**config.mk**
```make
export PLATFORM = ihp-sg13g2
export DESIGN_NAME = connect4_turn_timer
export DESIGN_NICKNAME = d
export VERILOG_FILES = /design/src/rtl/connect4_turn_timer.sv
export SDC_FILE = /design/constraint.sdc
export NUM_CORES = 1
export LEC_CHECK = 0
export ABC_AREA = 1
export BUFFER_PORTS_ARGS = -buffer_cell sg13g2_buf_1
export CAP_MARGIN = 25
export CORE_MARGIN = 18
export CORE_UTILIZATION = 49
export DETAILED_ROUTE_END_ITERATION = 10
export HOLD_SLACK_MARGIN = 0.06
export PLACE_DENSITY = 0.69
export SYNTH_ARGS = -nofsm -noshare
export SYNTH_HDL_FRONTEND = slang
export SYNTH_SLANG_ARGS = --single-unit
```
**constraint.sdc**
```tcl
create_clock -name clk -period 3.5 [get_ports clk]
set_input_delay 0.35 -clock clk [delete_from_list [all_inputs] [get_ports clk]]
set_output_delay 0.35 -clock clk [all_outputs]
set_load 0.05 [all_outputs]
```
**src/rtl/connect4_turn_timer.sv**
```systemverilog
// Purpose : per-turn countdown for Connect-4; reloads on entry to PLAYER_TURN, pulses times_up on expiry.
// Latency : all outputs registered; they reflect inputs sampled on the previous clk edge (async reset clears at once).
// Backpressure: none; times_up is a single-cycle pulse with no handshake, the controller must catch it.
//
// Ports:
//   clk, reset            - system clock, asynchronous active-high reset
//   game_state[2:0]       - controller state code (1 = PLAYER_TURN, 5 = GAME_OVER)
//   timer_enable          - level; 0 stops counting and suppresses expiry
//   times_up              - one-cycle expiry pulse
//   running               - high while the countdown is active
//   seconds_left[6:0]     - remaining whole seconds, binary
//   bcd_tens/bcd_ones     - decimal digits of seconds_left
//   warning               - running with seconds_left <= WARN_SECONDS
module connect4_turn_timer #(
   parameter int CLK_HZ       = 50_000_000,
   parameter int TURN_SECONDS = 15,
   parameter int WARN_SECONDS = 3
) (
   input  logic       clk,
   input  logic       reset,
   input  logic [2:0] game_state,
   input  logic       timer_enable,
   output logic       times_up,
   output logic       running,
   output logic [6:0] seconds_left,
   output logic [3:0] bcd_tens,
   output logic [3:0] bcd_ones,
   output logic       warning
);

   localparam int            PW        = (CLK_HZ > 1) ? $clog2(CLK_HZ) : 1;
   localparam logic [PW-1:0] PRE_TC    = PW'(CLK_HZ - 1);
   localparam logic [6:0]    LOAD_SEC  = 7'(TURN_SECONDS);
   localparam logic [3:0]    LOAD_TENS = 4'(TURN_SECONDS / 10);
   localparam logic [3:0]    LOAD_ONES = 4'(TURN_SECONDS % 10);
   localparam logic [6:0]    WARN_SEC  = 7'(WARN_SECONDS);
   localparam logic [2:0]    GS_TURN   = 3'd1;
   localparam logic [2:0]    GS_OVER   = 3'd5;

   typedef enum logic [1:0] {
      IDLE    = 2'd0,
      RUNNING = 2'd1,
      EXPIRED = 2'd2,
      HALTED  = 2'd3
   } state_t;

   state_t        state, state_nxt;
   logic [2:0]    prev_state;
   logic [PW-1:0] pre, pre_nxt;
   logic [6:0]    sec_nxt;
   logic [3:0]    tens_nxt, ones_nxt;
   logic          tu_nxt;
   logic          in_turn, over, entry, tick;

   assign in_turn = (game_state == GS_TURN);
   assign over    = (game_state == GS_OVER);
   // prev_state resets to 0, so a game_state already at 1 out of reset is an entry.
   assign entry   = in_turn && (prev_state != GS_TURN);
   assign tick    = (pre == PRE_TC);

   always_ff @(posedge clk or posedge reset) begin
      if (reset) begin
         state <= IDLE;
      end else begin
         state <= state_nxt;
      end
   end

   always_comb begin
      state_nxt = state;
      pre_nxt   = pre;
      sec_nxt   = seconds_left;
      tens_nxt  = bcd_tens;
      ones_nxt  = bcd_ones;
      tu_nxt    = 1'b0;
      case (state)
         IDLE: begin
            if (over) begin
               state_nxt = HALTED;
            end else if (entry && timer_enable) begin
               state_nxt = RUNNING;
               pre_nxt   = '0;
               sec_nxt   = LOAD_SEC;
               tens_nxt  = LOAD_TENS;
               ones_nxt  = LOAD_ONES;
            end
         end
         RUNNING: begin
            // GAME_OVER beats leave/disable, which beats the tick: an expiry
            // tick on the same edge as a leave is dropped with no pulse.
            if (over) begin
               state_nxt = HALTED;
               pre_nxt   = '0;
            end else if (!in_turn || !timer_enable) begin
               state_nxt = IDLE;
               pre_nxt   = '0;
            end else if (tick) begin
               pre_nxt = '0;
               sec_nxt = seconds_left - 7'd1;
               if (bcd_ones == 4'd0) begin
                  ones_nxt = 4'd9;
                  tens_nxt = bcd_tens - 4'd1;
               end else begin
                  ones_nxt = bcd_ones - 4'd1;
               end
               if (seconds_left == 7'd1) begin
                  state_nxt = EXPIRED;
                  tu_nxt    = 1'b1;
               end
            end else begin
               pre_nxt = pre + 1'b1;
            end
         end
         EXPIRED: begin
            if (!in_turn) begin
               state_nxt = over ? HALTED : IDLE;
            end
         end
         HALTED: begin
            // Frozen until reset.
         end
         default: state_nxt = IDLE;
      endcase
   end

   always_ff @(posedge clk or posedge reset) begin
      if (reset) begin
         prev_state   <= 3'd0;
         pre          <= '0;
         seconds_left <= 7'd0;
         bcd_tens     <= 4'd0;
         bcd_ones     <= 4'd0;
         times_up     <= 1'b0;
         running      <= 1'b0;
         warning      <= 1'b0;
      end else begin
         prev_state   <= game_state;
         pre          <= pre_nxt;
         seconds_left <= sec_nxt;
         bcd_tens     <= tens_nxt;
         bcd_ones     <= ones_nxt;
         times_up     <= tu_nxt;
         running      <= (state_nxt == RUNNING);
         warning      <= (state_nxt == RUNNING) && (sec_nxt <= WARN_SEC);
      end
   end

endmodule

```
==> flow_metrics.tcl, run 1 <==
set metrics [dict create \
    rrSetupSlack_ns 1.69 \
    min_period_over_period 0.518 \
    die_h_um 134 \
    ir_drop_uv 1640 \
    setup-violations-final 0 \
    syn_avg_cell_area_sq_um 14.9 \
    power.internal_mw 0.842 \
    synthSimpleGateAreaFrac 0.309 \
    cts_tree "built" \
    relSlewSlack 0.874 \
    synth_top_area_frac 0.515 \
    n_antenna_cell 0 \
    drc 0 \
    synth_fp_nets 320 \
    syn2layout_area_growth_pct 8.56 \
    root_buffer "buf_4" \
    clk_pin_slew_ns 0.05 \
    dr_wl_metal4_um 147 \
    switchingPower_mw 0.139 \
    start_kind "flip-flop" \
    reg2reg_to "pre[25]$_DFFE_PP0P_" \
    drive_above_1_share 0.105 \
    power_mw 0.981 \
    cts.sinks 49 \
    io_pins 24 \
    synth-seq-cells 49 \
    ys_warn_count 1 \
    hold_viol 0 \
    post-synth-top-count-cell "inv_1" \
    grt_usage 0.0641 \
    cp-end-kind "flip-flop" \
    netlist_area_sq_mm 0.00466 \
    fin_ws_ns 1.69 \
    hp-class "input port to flip-flop" \
    place.gp.congestion 0.480 \
    tap_cells 0 \
    r2r_start "pre[0]$_DFFE_PP0P_" \
    run_status "complete, no violations" \
    power_frac_seq 0.753 \
    tightest_slew_ns 0.317 \
    die_area_sq_mm 0.0178 \
    multiInputGateArea_sq_mm 0.00193 \
    wl_per_cell_um 21.2 \
    htreeDepth 3 \
    cts_buffers 9 \
    synth_cell_type_count 27 \
    fin_setup_tns_ns 0 \
    grt_max_degree 9 \
    required_ns 3.62 \
    critPathArrivalTime_ns 1.94 \
    grt_pass1_wl_um 12800 \
    drt_pre_antenna_iters 4 \
    worstSetupEndpoint "pre[25]$_DFFE_PP0P_" \
    port-buffer-count 23 \
    synth_xor_area_frac 0.0125 \
    whs_path_depth 1 \
    drv_cap 0 \
    die_x_um 134 \
    netlist_top_cells_area "dfrbpq_1, inv_1, nand2_1" \
    yosys-top-cells-count "inv_1, dfrbpq_1, nand2_1, nand3_1, nor2_1" \
    crit_fanout 5 \
    coreArea_sq_mm 0.00916 \
    viasPerCell 5.92 \
    reg2reg_depth 10 \
    vias 2142 \
    clock_latency_ns 0.24 \
    crit_start "pre[0]$_DFFE_PP0P_" \
    powerDensity_mw_per_mm2 194 \
    synthMuxAreaShare 0 \
    post-cts-setup-buffers 0 \
    rsz0062_at_grt "no" \
    ctsHoldBuffers 0 \
    fillers 521 \
    clkPwrFrac 0.235 \
    synth_comb_area_leader "simple AND/OR/NAND/NOR gates" \
    metal2_length_um 4060 \
    leakage_nw 273 \
    dp_hpwl_um 5890 \
    final_nets 363 \
    routed_wl_um 7670 \
    fin_crit_ns 1.81 \
    topRoutingLayerUsed "Metal5" \
    synth_compound_area_frac 0.0926 \
    p_comb_frac 0.013 \
    grt_overflow 0 \
    syn-instance-count 314 \
    switching_share 0.142 \
    finClkSkew_ns 0.00639 \
    initialDrtViolationCount 134 \
    worstSetupPathType "flip-flop to flip-flop" \
    wl_metal3_um 3460 \
    ys.flop_type "dfrbpq_1" \
    rows 25 \
    post-place-ws_ns 1.55 \
    ant_nets 0 \
    cts_buffer_depth 2 \
    grt_antenna_before_repair 0 \
    fmax_mhz 551 \
    synth_top_area_cell "dfrbpq_1" \
    drv_fanout 0 \
    regArea_sq_mm 0.00240 \
    start_util 0.509 \
    grt_pass1_vias 2197 \
    yosysSeqAreaShare 0.515 \
    cts.repair.resized 0 \
    drv_slew 0 \
]
-- final cells by class --
type | count | share of cell area
clock buffer | 9 | 0.0258
inverter | 56 | 0.0609
clock inverter | 7 | 0.00753
sequential | 49 | 0.474
multi-input combinational | 206 | 0.381
timing repair buffer | 35 | 0.0502
-- cell families after synthesis --
| logic type | Yosys count |
|---|---|
| and+or+nand+nor | 157 |
| buffers and inverters | 59 |
| DFF | 49 |
| AOI/OAI and AO/OA | 45 |
| xor gates and xnor gates | 4 |
-- power by group through the flow --
stage,clock network [mW],registers (mW),logic [mW]
finish,0.230,0.739,0.0123
CTS,0.237,0.738,0.0127
floorplan,0,0.750,0.00686
detailed placement,0,0.749,0.0125
global route,0.258,0.738,0.0138
global placement,0,0.749,0.0123
-- worst max-delay path: stages, from the launching register on --
cell and delay [ns]:
dfrbpq_1 0.23, nand2_2 0.07, nor2_2 0.10, nand4_1 0.28, nor3_2 0.19, nand4_1 0.23, nor3_1 0.20, nand4_1 0.18
nand2_1 0.08, nand3_1 0.09, nand2_1 0.05
-- per-stage QoR --
| stage | instance area (sq um) | hold WS [ns] | cells | utilization |
|---|---|---|---|---|
| floorplan | 4660 | 0.278 | 314 | - |
| global placement | 4890 | 0.295 | 346 | 0.534 |
| global route | 5060 | 0.188 | 362 | 0.552 |
| finish | 5060 | 0.207 | 362 | 0.552 |
| detailed placement | 4890 | 0.301 | 346 | 0.534 |
| CTS | 5060 | 0.201 | 362 | 0.552 |
-- flip-flops by register name, indices dropped and copies added (netlist names) --
| name | count |
|---|---|
| bcd_ones | 4 |
| bcd_tens | 4 |
| pre | 26 |
| prev_state | 3 |
| running | 1 |
| seconds_left | 7 |
| state | 2 |
| times_up | 1 |
| warning | 1 |
-- layer usage --
| metal | vias to the layer above | global-route usage |
|---|---|---|
| Metal1 | 1156 | - |
| Metal2 | 957 | 0.162 |
| Metal3 | 27 | 0.101 |
| Metal4 | 2 | 0.000531 |
| Metal5 | - | 0 |
-- how the worst min path moves through the flow --
stage,from,end,slack (ns)
floorplan,pre[22]$_DFFE_PP0P_,pre[22]$_DFFE_PP0P_,0.28
global placement,pre[3]$_DFFE_PP0P_,pre[3]$_DFFE_PP0P_,0.30
detailed placement,pre[22]$_DFFE_PP0P_,pre[22]$_DFFE_PP0P_,0.30
CTS,game_state[0],prev_state[0]$_DFF_PP0_,0.20
global route,game_state[2],prev_state[2]$_DFF_PP0_,0.19
finish,game_state[1],prev_state[1]$_DFF_PP0_,0.21
-- placed cells by master (no fill, tap or decap), drive strengths merged --
cell type / n
and2: 1
a22oi: 1
inv: 63
a21o: 3
nand3: 26
nand3b: 2
a221oi: 2
nor2b: 10
nor3: 22
nor4: 6
nor2: 33
xnor2: 4
buf: 44
nand4: 6
nand2: 48
a21oi: 16
nand2b: 3
o21ai: 23
dfrbpq: 49
No activity file was read; power rests on OpenSTA's default activity.
==> run 2, diff against run 1 <==
Settings changed: PLACE_DENSITY 0.69 to 0.72.
Clock period 3.5 ns to 1.5 ns, I/O delays scaled along.
==> run 2 against run 1 <==
Compared with the run above: the run now ends with negative setup slack unresolved; first-iteration DRC count up 29%; largest power group unchanged; sequential share of layout area is 5.0 points lower; worst hold slack gained 0.056 ns; cell count grew 15%; maximum frequency rose by 20%; wire length rose by 8.7%; combinational power increased to 3.0 times the previous value; setup slack worse by 1.7 ns; clock power rose by 120%; core utilization rose by 6.9 points; critical path depth increased by 5; register-to-register slack got worse by 1.7 ns.
==> flow_metrics.tcl, run 2 (synthesis results as in run 1) <==
set metrics [dict create \
    fmax_mhz 662 \
    wl_per_cell_um 19.9 \
    drv_fanout 0 \
    cts.sinks 49 \
    coreArea_sq_mm 0.00916 \
    drive_above_1_share 0.196 \
    crit_start "pre[1]$_DFFE_PP0P_" \
    port-buffer-count 23 \
    cts_buffer_depth 2 \
    start_kind "flip-flop" \
    r2r_start "pre[1]$_DFFE_PP0P_" \
    vias 2375 \
    grt_pass1_wl_um 13200 \
    p_comb_frac 0.016 \
    final_cell_mix "buf_1, inv_1, dfrbpq_1, nand2_1, nand3_1" \
    hold_viol 0 \
    leakage_nw 242 \
    wl_metal3_um 3480 \
    worstSetupPathType "flip-flop to flip-flop" \
    routed_wl_um 8330 \
    final_nets 419 \
    grt_usage 0.0654 \
    drv_slew 0 \
    min_period_over_period 1.01 \
    n_antenna_cell 0 \
    cts_tree "built" \
    hp-start "timer_enable" \
    viasPerCell 5.68 \
    top_register "pre" \
    clkPwrFrac 0.226 \
    tightest_slew_ns 0.223 \
    drc 0 \
    metal2_length_um 4520 \
    place.gp.congestion 0.479 \
    dp_hpwl_um 6160 \
    reg_top3 "pre (26), seconds_left (7)" \
    largest_register_ffs 26 \
    run_status "finished with violations" \
    switchingPower_mw 0.302 \
    die_x_um 134 \
    fin_util 0.621 \
    fin_crit_ns 1.51 \
    fin_area_sq_mm 0.00569 \
    drt_pre_antenna_iters 4 \
    relSlewSlack 0.911 \
    hp-class "input port to flip-flop" \
    topRoutingLayerUsed "Metal4" \
    ir_drop_uv 3760 \
    dr_wl_metal4_um 328 \
    tap_cells 0 \
    layout_commonest_cell "buf_1" \
    grt_antenna_before_repair 0 \
    grt_pass1_vias 2330 \
    fillers 492 \
    ant_nets 0 \
    power_frac_seq 0.758 \
    initialDrtViolationCount 173 \
    cts_buffers 9 \
    dpl-instance-area_sq_mm 0.00516 \
    critPathArrivalTime_ns 1.61 \
    rsz0062_at_grt "yes" \
    drv_cap 0 \
    switching_share 0.133 \
    root_buffer "buf_4" \
    powerDensity_mw_per_mm2 400 \
    start_util 0.509 \
    whs_path_depth 5 \
    die_h_um 134 \
    htreeDepth 3 \
    die_area_sq_mm 0.0178 \
    required_ns 1.60 \
    io_pins 24 \
    fin_ws_ns -0.00977 \
    syn2layout_area_growth_pct 22.1 \
    finClkSkew_ns 0.00745 \
    violations "negative setup slack" \
    clock_latency_ns 0.23 \
    grt_max_degree 9 \
    cp-end-kind "flip-flop" \
    rows 25 \
    grt_overflow 0 \
    clk_pin_slew_ns 0.05 \
    crit_fanout 3 \
    power.internal_mw 1.97 \
    reg2reg_depth 15 \
    setup-violations-final 3 \
]
run 2: cell type report:
class	count	area [sq um]	area share
inverters	56	321	0.0564
flip-flops and latches	49	2410	0.424
repair buffers	91	748	0.131
multi-input cells	206	2040	0.359
clock buffers	9	131	0.0230
clock inverters	7	38.1	0.00669
run 2: power by group through the flow:
| stage | clock network (mW) | registers [mW] | logic [mW] |
|---|---|---|---|
| floorplan | 0 | 1.75 | 0.0160 |
| global route | 0.592 | 1.72 | 0.0414 |
| CTS | 0.534 | 1.72 | 0.0380 |
| detailed placement | 0 | 1.75 | 0.0333 |
| global placement | 0 | 1.75 | 0.0328 |
| finish | 0.514 | 1.73 | 0.0374 |
run 2: repair_timing:
action                                  CTS  global route
endpoints found under the setup margin    5            20
gates cloned                              0             0
gates resized for setup                   0            36
hold buffers                              3             0
hold endpoints to repair                  3             0
setup buffers                             1            20
pin swaps                                 0            17
run 2: through the flow:
step | instances | worst slack (ns) | hold slack [ns] | total power [mW] | setup TNS [ns]
after floorplan | 314 | 0.0467 | 0.182 | 1.77 | 0
after global placement | 378 | 0.0291 | 0.246 | 1.78 | 0
after detailed placement | 378 | 0.00584 | 0.248 | 1.78 | 0
after CTS | 398 | 0.0295 | 0.246 | 2.30 | 0
after global routing | 418 | -0.138 | 0.262 | 2.36 | -1.12
final | 418 | -0.00977 | 0.263 | 2.28 | -0.0145
run 2: routing by layer:
| layer | vias up | track usage |
|---|---|---|
| Metal1 | 1272 | - |
| Metal2 | 1045 | 0.174 |
| Metal3 | 58 | 0.0972 |
| Metal4 | 0 | 0 |
| Metal5 | - | 0 |
run 2: final timing paths:
path | to | slack [ns]
min in group asynchronous | pre[21]$_DFFE_PP0P_ | 0.27
max | pre[17]$_DFFE_PP0P_ | -0.01
max in group asynchronous | pre[2]$_DFFE_PP0P_ | 0.85
min reg2reg | pre[3]$_DFFE_PP0P_ | 0.30
min | pre[16]$_DFFE_PP0P_ | 0.26
max reg2reg | pre[17]$_DFFE_PP0P_ | -0.01
run 2: worst max-delay path: stages, from the launching register on:
cell and delay, ns:
dfrbpq_2 0.20, nand2_2 0.06, nor2_2 0.07, nand4_1 0.10, buf_4 0.11, inv_4 0.03, nand2_2 0.05, nor2_2 0.08
nand2_2 0.07, nor3_2 0.12, nand2_2 0.09, buf_1 0.08, nor3_2 0.08, buf_2 0.10, o21ai_1 0.06, nor2_1 0.07
==> run 3, diff against run 2 <==
Settings changed: BUFFER_PORTS_ARGS -buffer_cell sg13g2_buf_1 to -buffer_cell sg13g2_buf_2, GPL_TIMING_DRIVEN set to 0.
==> run 3 against run 2 <==
Compared with the run above: design area is 1.8% lower; the flow still finishes with violations (negative setup slack); clock skew decreased by 0.0037 ns; first-iteration DRC count is 16% higher; power grew 0.79%; worst hold slack gained 0.011 ns; die area unchanged; largest power group unchanged; largest cell class unchanged; global-route usage is 0.41 points higher; flip-flop and latch count unchanged; combinational power down 3%; via count up 0.38%; setup slack worse by 0.014 ns; cell count decreased by 1.7%.
==> flow_metrics.tcl, run 3 (synthesis results as in run 1) <==
set metrics [dict create \
    n_antenna_cell 0 \
    leakage_nw 246 \
    drt_pre_antenna_iters 4 \
    fmax_mhz 656 \
    grt_max_degree 9 \
    rsz0062_at_grt "yes" \
    violations "negative setup slack" \
    powerDensity_mw_per_mm2 410 \
    switching_share 0.141 \
    reg_top3 "pre (26), seconds_left (7)" \
    relSlewSlack 0.873 \
    reg2reg_depth 13 \
    hp-class "input port to flip-flop" \
    start_util 0.509 \
    ir_drop_uv 4220 \
    vias 2384 \
    worstSetupPathType "flip-flop to flip-flop" \
    ant_nets 0 \
    root_buffer "buf_4" \
    routed_wl_um 8510 \
    port-buffer-count 23 \
    syn2layout_area_growth_pct 19.9 \
    fin_crit_ns 1.52 \
    critPathArrivalTime_ns 1.64 \
    cts_buffers 9 \
    grt_usage 0.0695 \
    final_nets 412 \
    drv_fanout 0 \
    crit_fanout 4 \
    viasPerCell 5.80 \
    place.gp.congestion 0.479 \
    drive_above_1_share 0.209 \
    power.internal_mw 1.97 \
    r2r_start "pre[0]$_DFFE_PP0P_" \
    hold_viol 0 \
    die_area_sq_mm 0.0178 \
    final_cell_mix "inv_1, buf_1, dfrbpq_1, nand2_1, buf_2" \
    p_comb_frac 0.016 \
    initialDrtViolationCount 201 \
    die_h_um 134 \
    fin_area_sq_mm 0.00559 \
    reg2reg_to "pre[20]$_DFFE_PP0P_" \
    clkPwrFrac 0.233 \
    io_pins 24 \
    cts_buffer_depth 2 \
    power_frac_seq 0.751 \
    htreeDepth 3 \
    largest_register_ffs 26 \
    grt_pass1_wl_um 13900 \
    required_ns 1.61 \
    cts.sinks 49 \
    drv_cap 0 \
    rrSetupSlack_ns -0.02 \
    tightest_slew_ns 0.318 \
    rows 25 \
    cp-end-kind "flip-flop" \
    drv_slew 0 \
    top_register "pre" \
    dpl-instance-area_sq_mm 0.00495 \
    clk_pin_slew_ns 0.05 \
    fin_setup_tns_ns -0.0612 \
    min_period_over_period 1.02 \
    layout_commonest_cell "inv_1" \
    cts_tree "built" \
    hold_end "state[0]$_DFF_PP0_" \
    switchingPower_mw 0.323 \
    run_status "finished with violations" \
    start_kind "flip-flop" \
    setup-violations-final 4 \
    clock_latency_ns 0.24 \
    hp-start "game_state[2]" \
    coreArea_sq_mm 0.00916 \
    fin_ws_ns -0.0236 \
    tap_cells 0 \
    grt_overflow 0 \
    wl_per_cell_um 20.7 \
    die_x_um 134 \
    dp_hpwl_um 5890 \
    drc 0 \
    finClkSkew_ns 0.00372 \
    grt_pass1_vias 2344 \
    whs_path_depth 5 \
    grt_antenna_before_repair 0 \
]
==> run 3: cell count changes in the layout (fill, tap and decap cells not counted), moves of 3 or more <==
| cell | change |
|---|---|
| nand2_1 | +3 |
| buf_2 | +16 |
| buf_1 | -23 |
| nand2_2 | -3 |
==> run 3: power by group through the flow <==
stage | Combinational [mW] | Clock [mW] | Sequential (mW)
floorplan | 0.0160 | 0 | 1.75
global placement | 0.0252 | 0 | 1.75
detailed placement | 0.0312 | 0 | 1.75
CTS | 0.0366 | 0.549 | 1.72
global route | 0.0401 | 0.608 | 1.72
finish | 0.0361 | 0.534 | 1.72
==> run 3: critical path, stage by stage, from the launching register on <==
cell and delay, ns:
dfrbpq_2 0.20, nand2_2 0.05, nor2_2 0.07, nand4_1 0.11, buf_4 0.12, nor3_2 0.12, nand3_1 0.12, nor2b_1 0.09
nand2_1 0.06, nor2_1 0.06, nand3_1 0.13, inv_1 0.07, nand3_1 0.11, a21oi_1 0.09
==> run 3: what timing repair did <==
item                       in CTS  in global routing
hold endpoints to repair        3                  0
gates resized for setup        14                  8
setup endpoints to repair      28                 27
hold buffers                    3                  0
setup buffers                  35                 17
pin swaps                      12                 18
==> run 3: how the worst max path moves through the flow <==
| stage | from | end | cells after the start |
|---|---|---|---|
| floorplan | pre[0]$_DFFE_PP0P_ | pre[18]$_DFFE_PP0P_ | 13 |
| global placement | pre[0]$_DFFE_PP0P_ | pre[23]$_DFFE_PP0P_ | 12 |
| detailed placement | game_state[0] | warning$_DFF_PP0_ | 13 |
| CTS | pre[3]$_DFFE_PP0P_ | pre[19]$_DFFE_PP0P_ | 13 |
| global route | pre[0]$_DFFE_PP0P_ | pre[20]$_DFFE_PP0P_ | 13 |
| finish | pre[0]$_DFFE_PP0P_ | pre[20]$_DFFE_PP0P_ | 13 |
==> run 3: metal layers <==
metal	wire (um)	GRT usage	vias to the layer above
Metal5	38	0	-
Metal4	470	0.000796	6
Metal3	3650	0.107	83
Metal2	4350	0.179	1041
Metal1	-	-	1254
==> run 3: final cells by class <==
type | count | area, sq um
fillers | 510 | 3570
flip-flops and latches | 49 | 2410
multi-input cells | 206 | 1980
repair buffers | 81 | 693
inverters | 56 | 314
clock buffers | 9 | 131
clock inverters | 7 | 38.1
plain buffers | 3 | 23.6
==> run 3: through the flow <==
step	cells	hold WS [ns]	setup WS, ns	power (mW)	util
2_1_floorplan	314	0.182	0.0467	1.77	-
3_3_place_gp	337	0.246	-0.218	1.78	0.532
3_5_place_dp	348	0.247	-0.276	1.78	0.540
4_1_cts	402	0.240	-0.0260	2.31	0.598
5_1_grt	411	0.266	-0.187	2.37	0.610
6_report	411	0.273	-0.0236	2.30	0.610
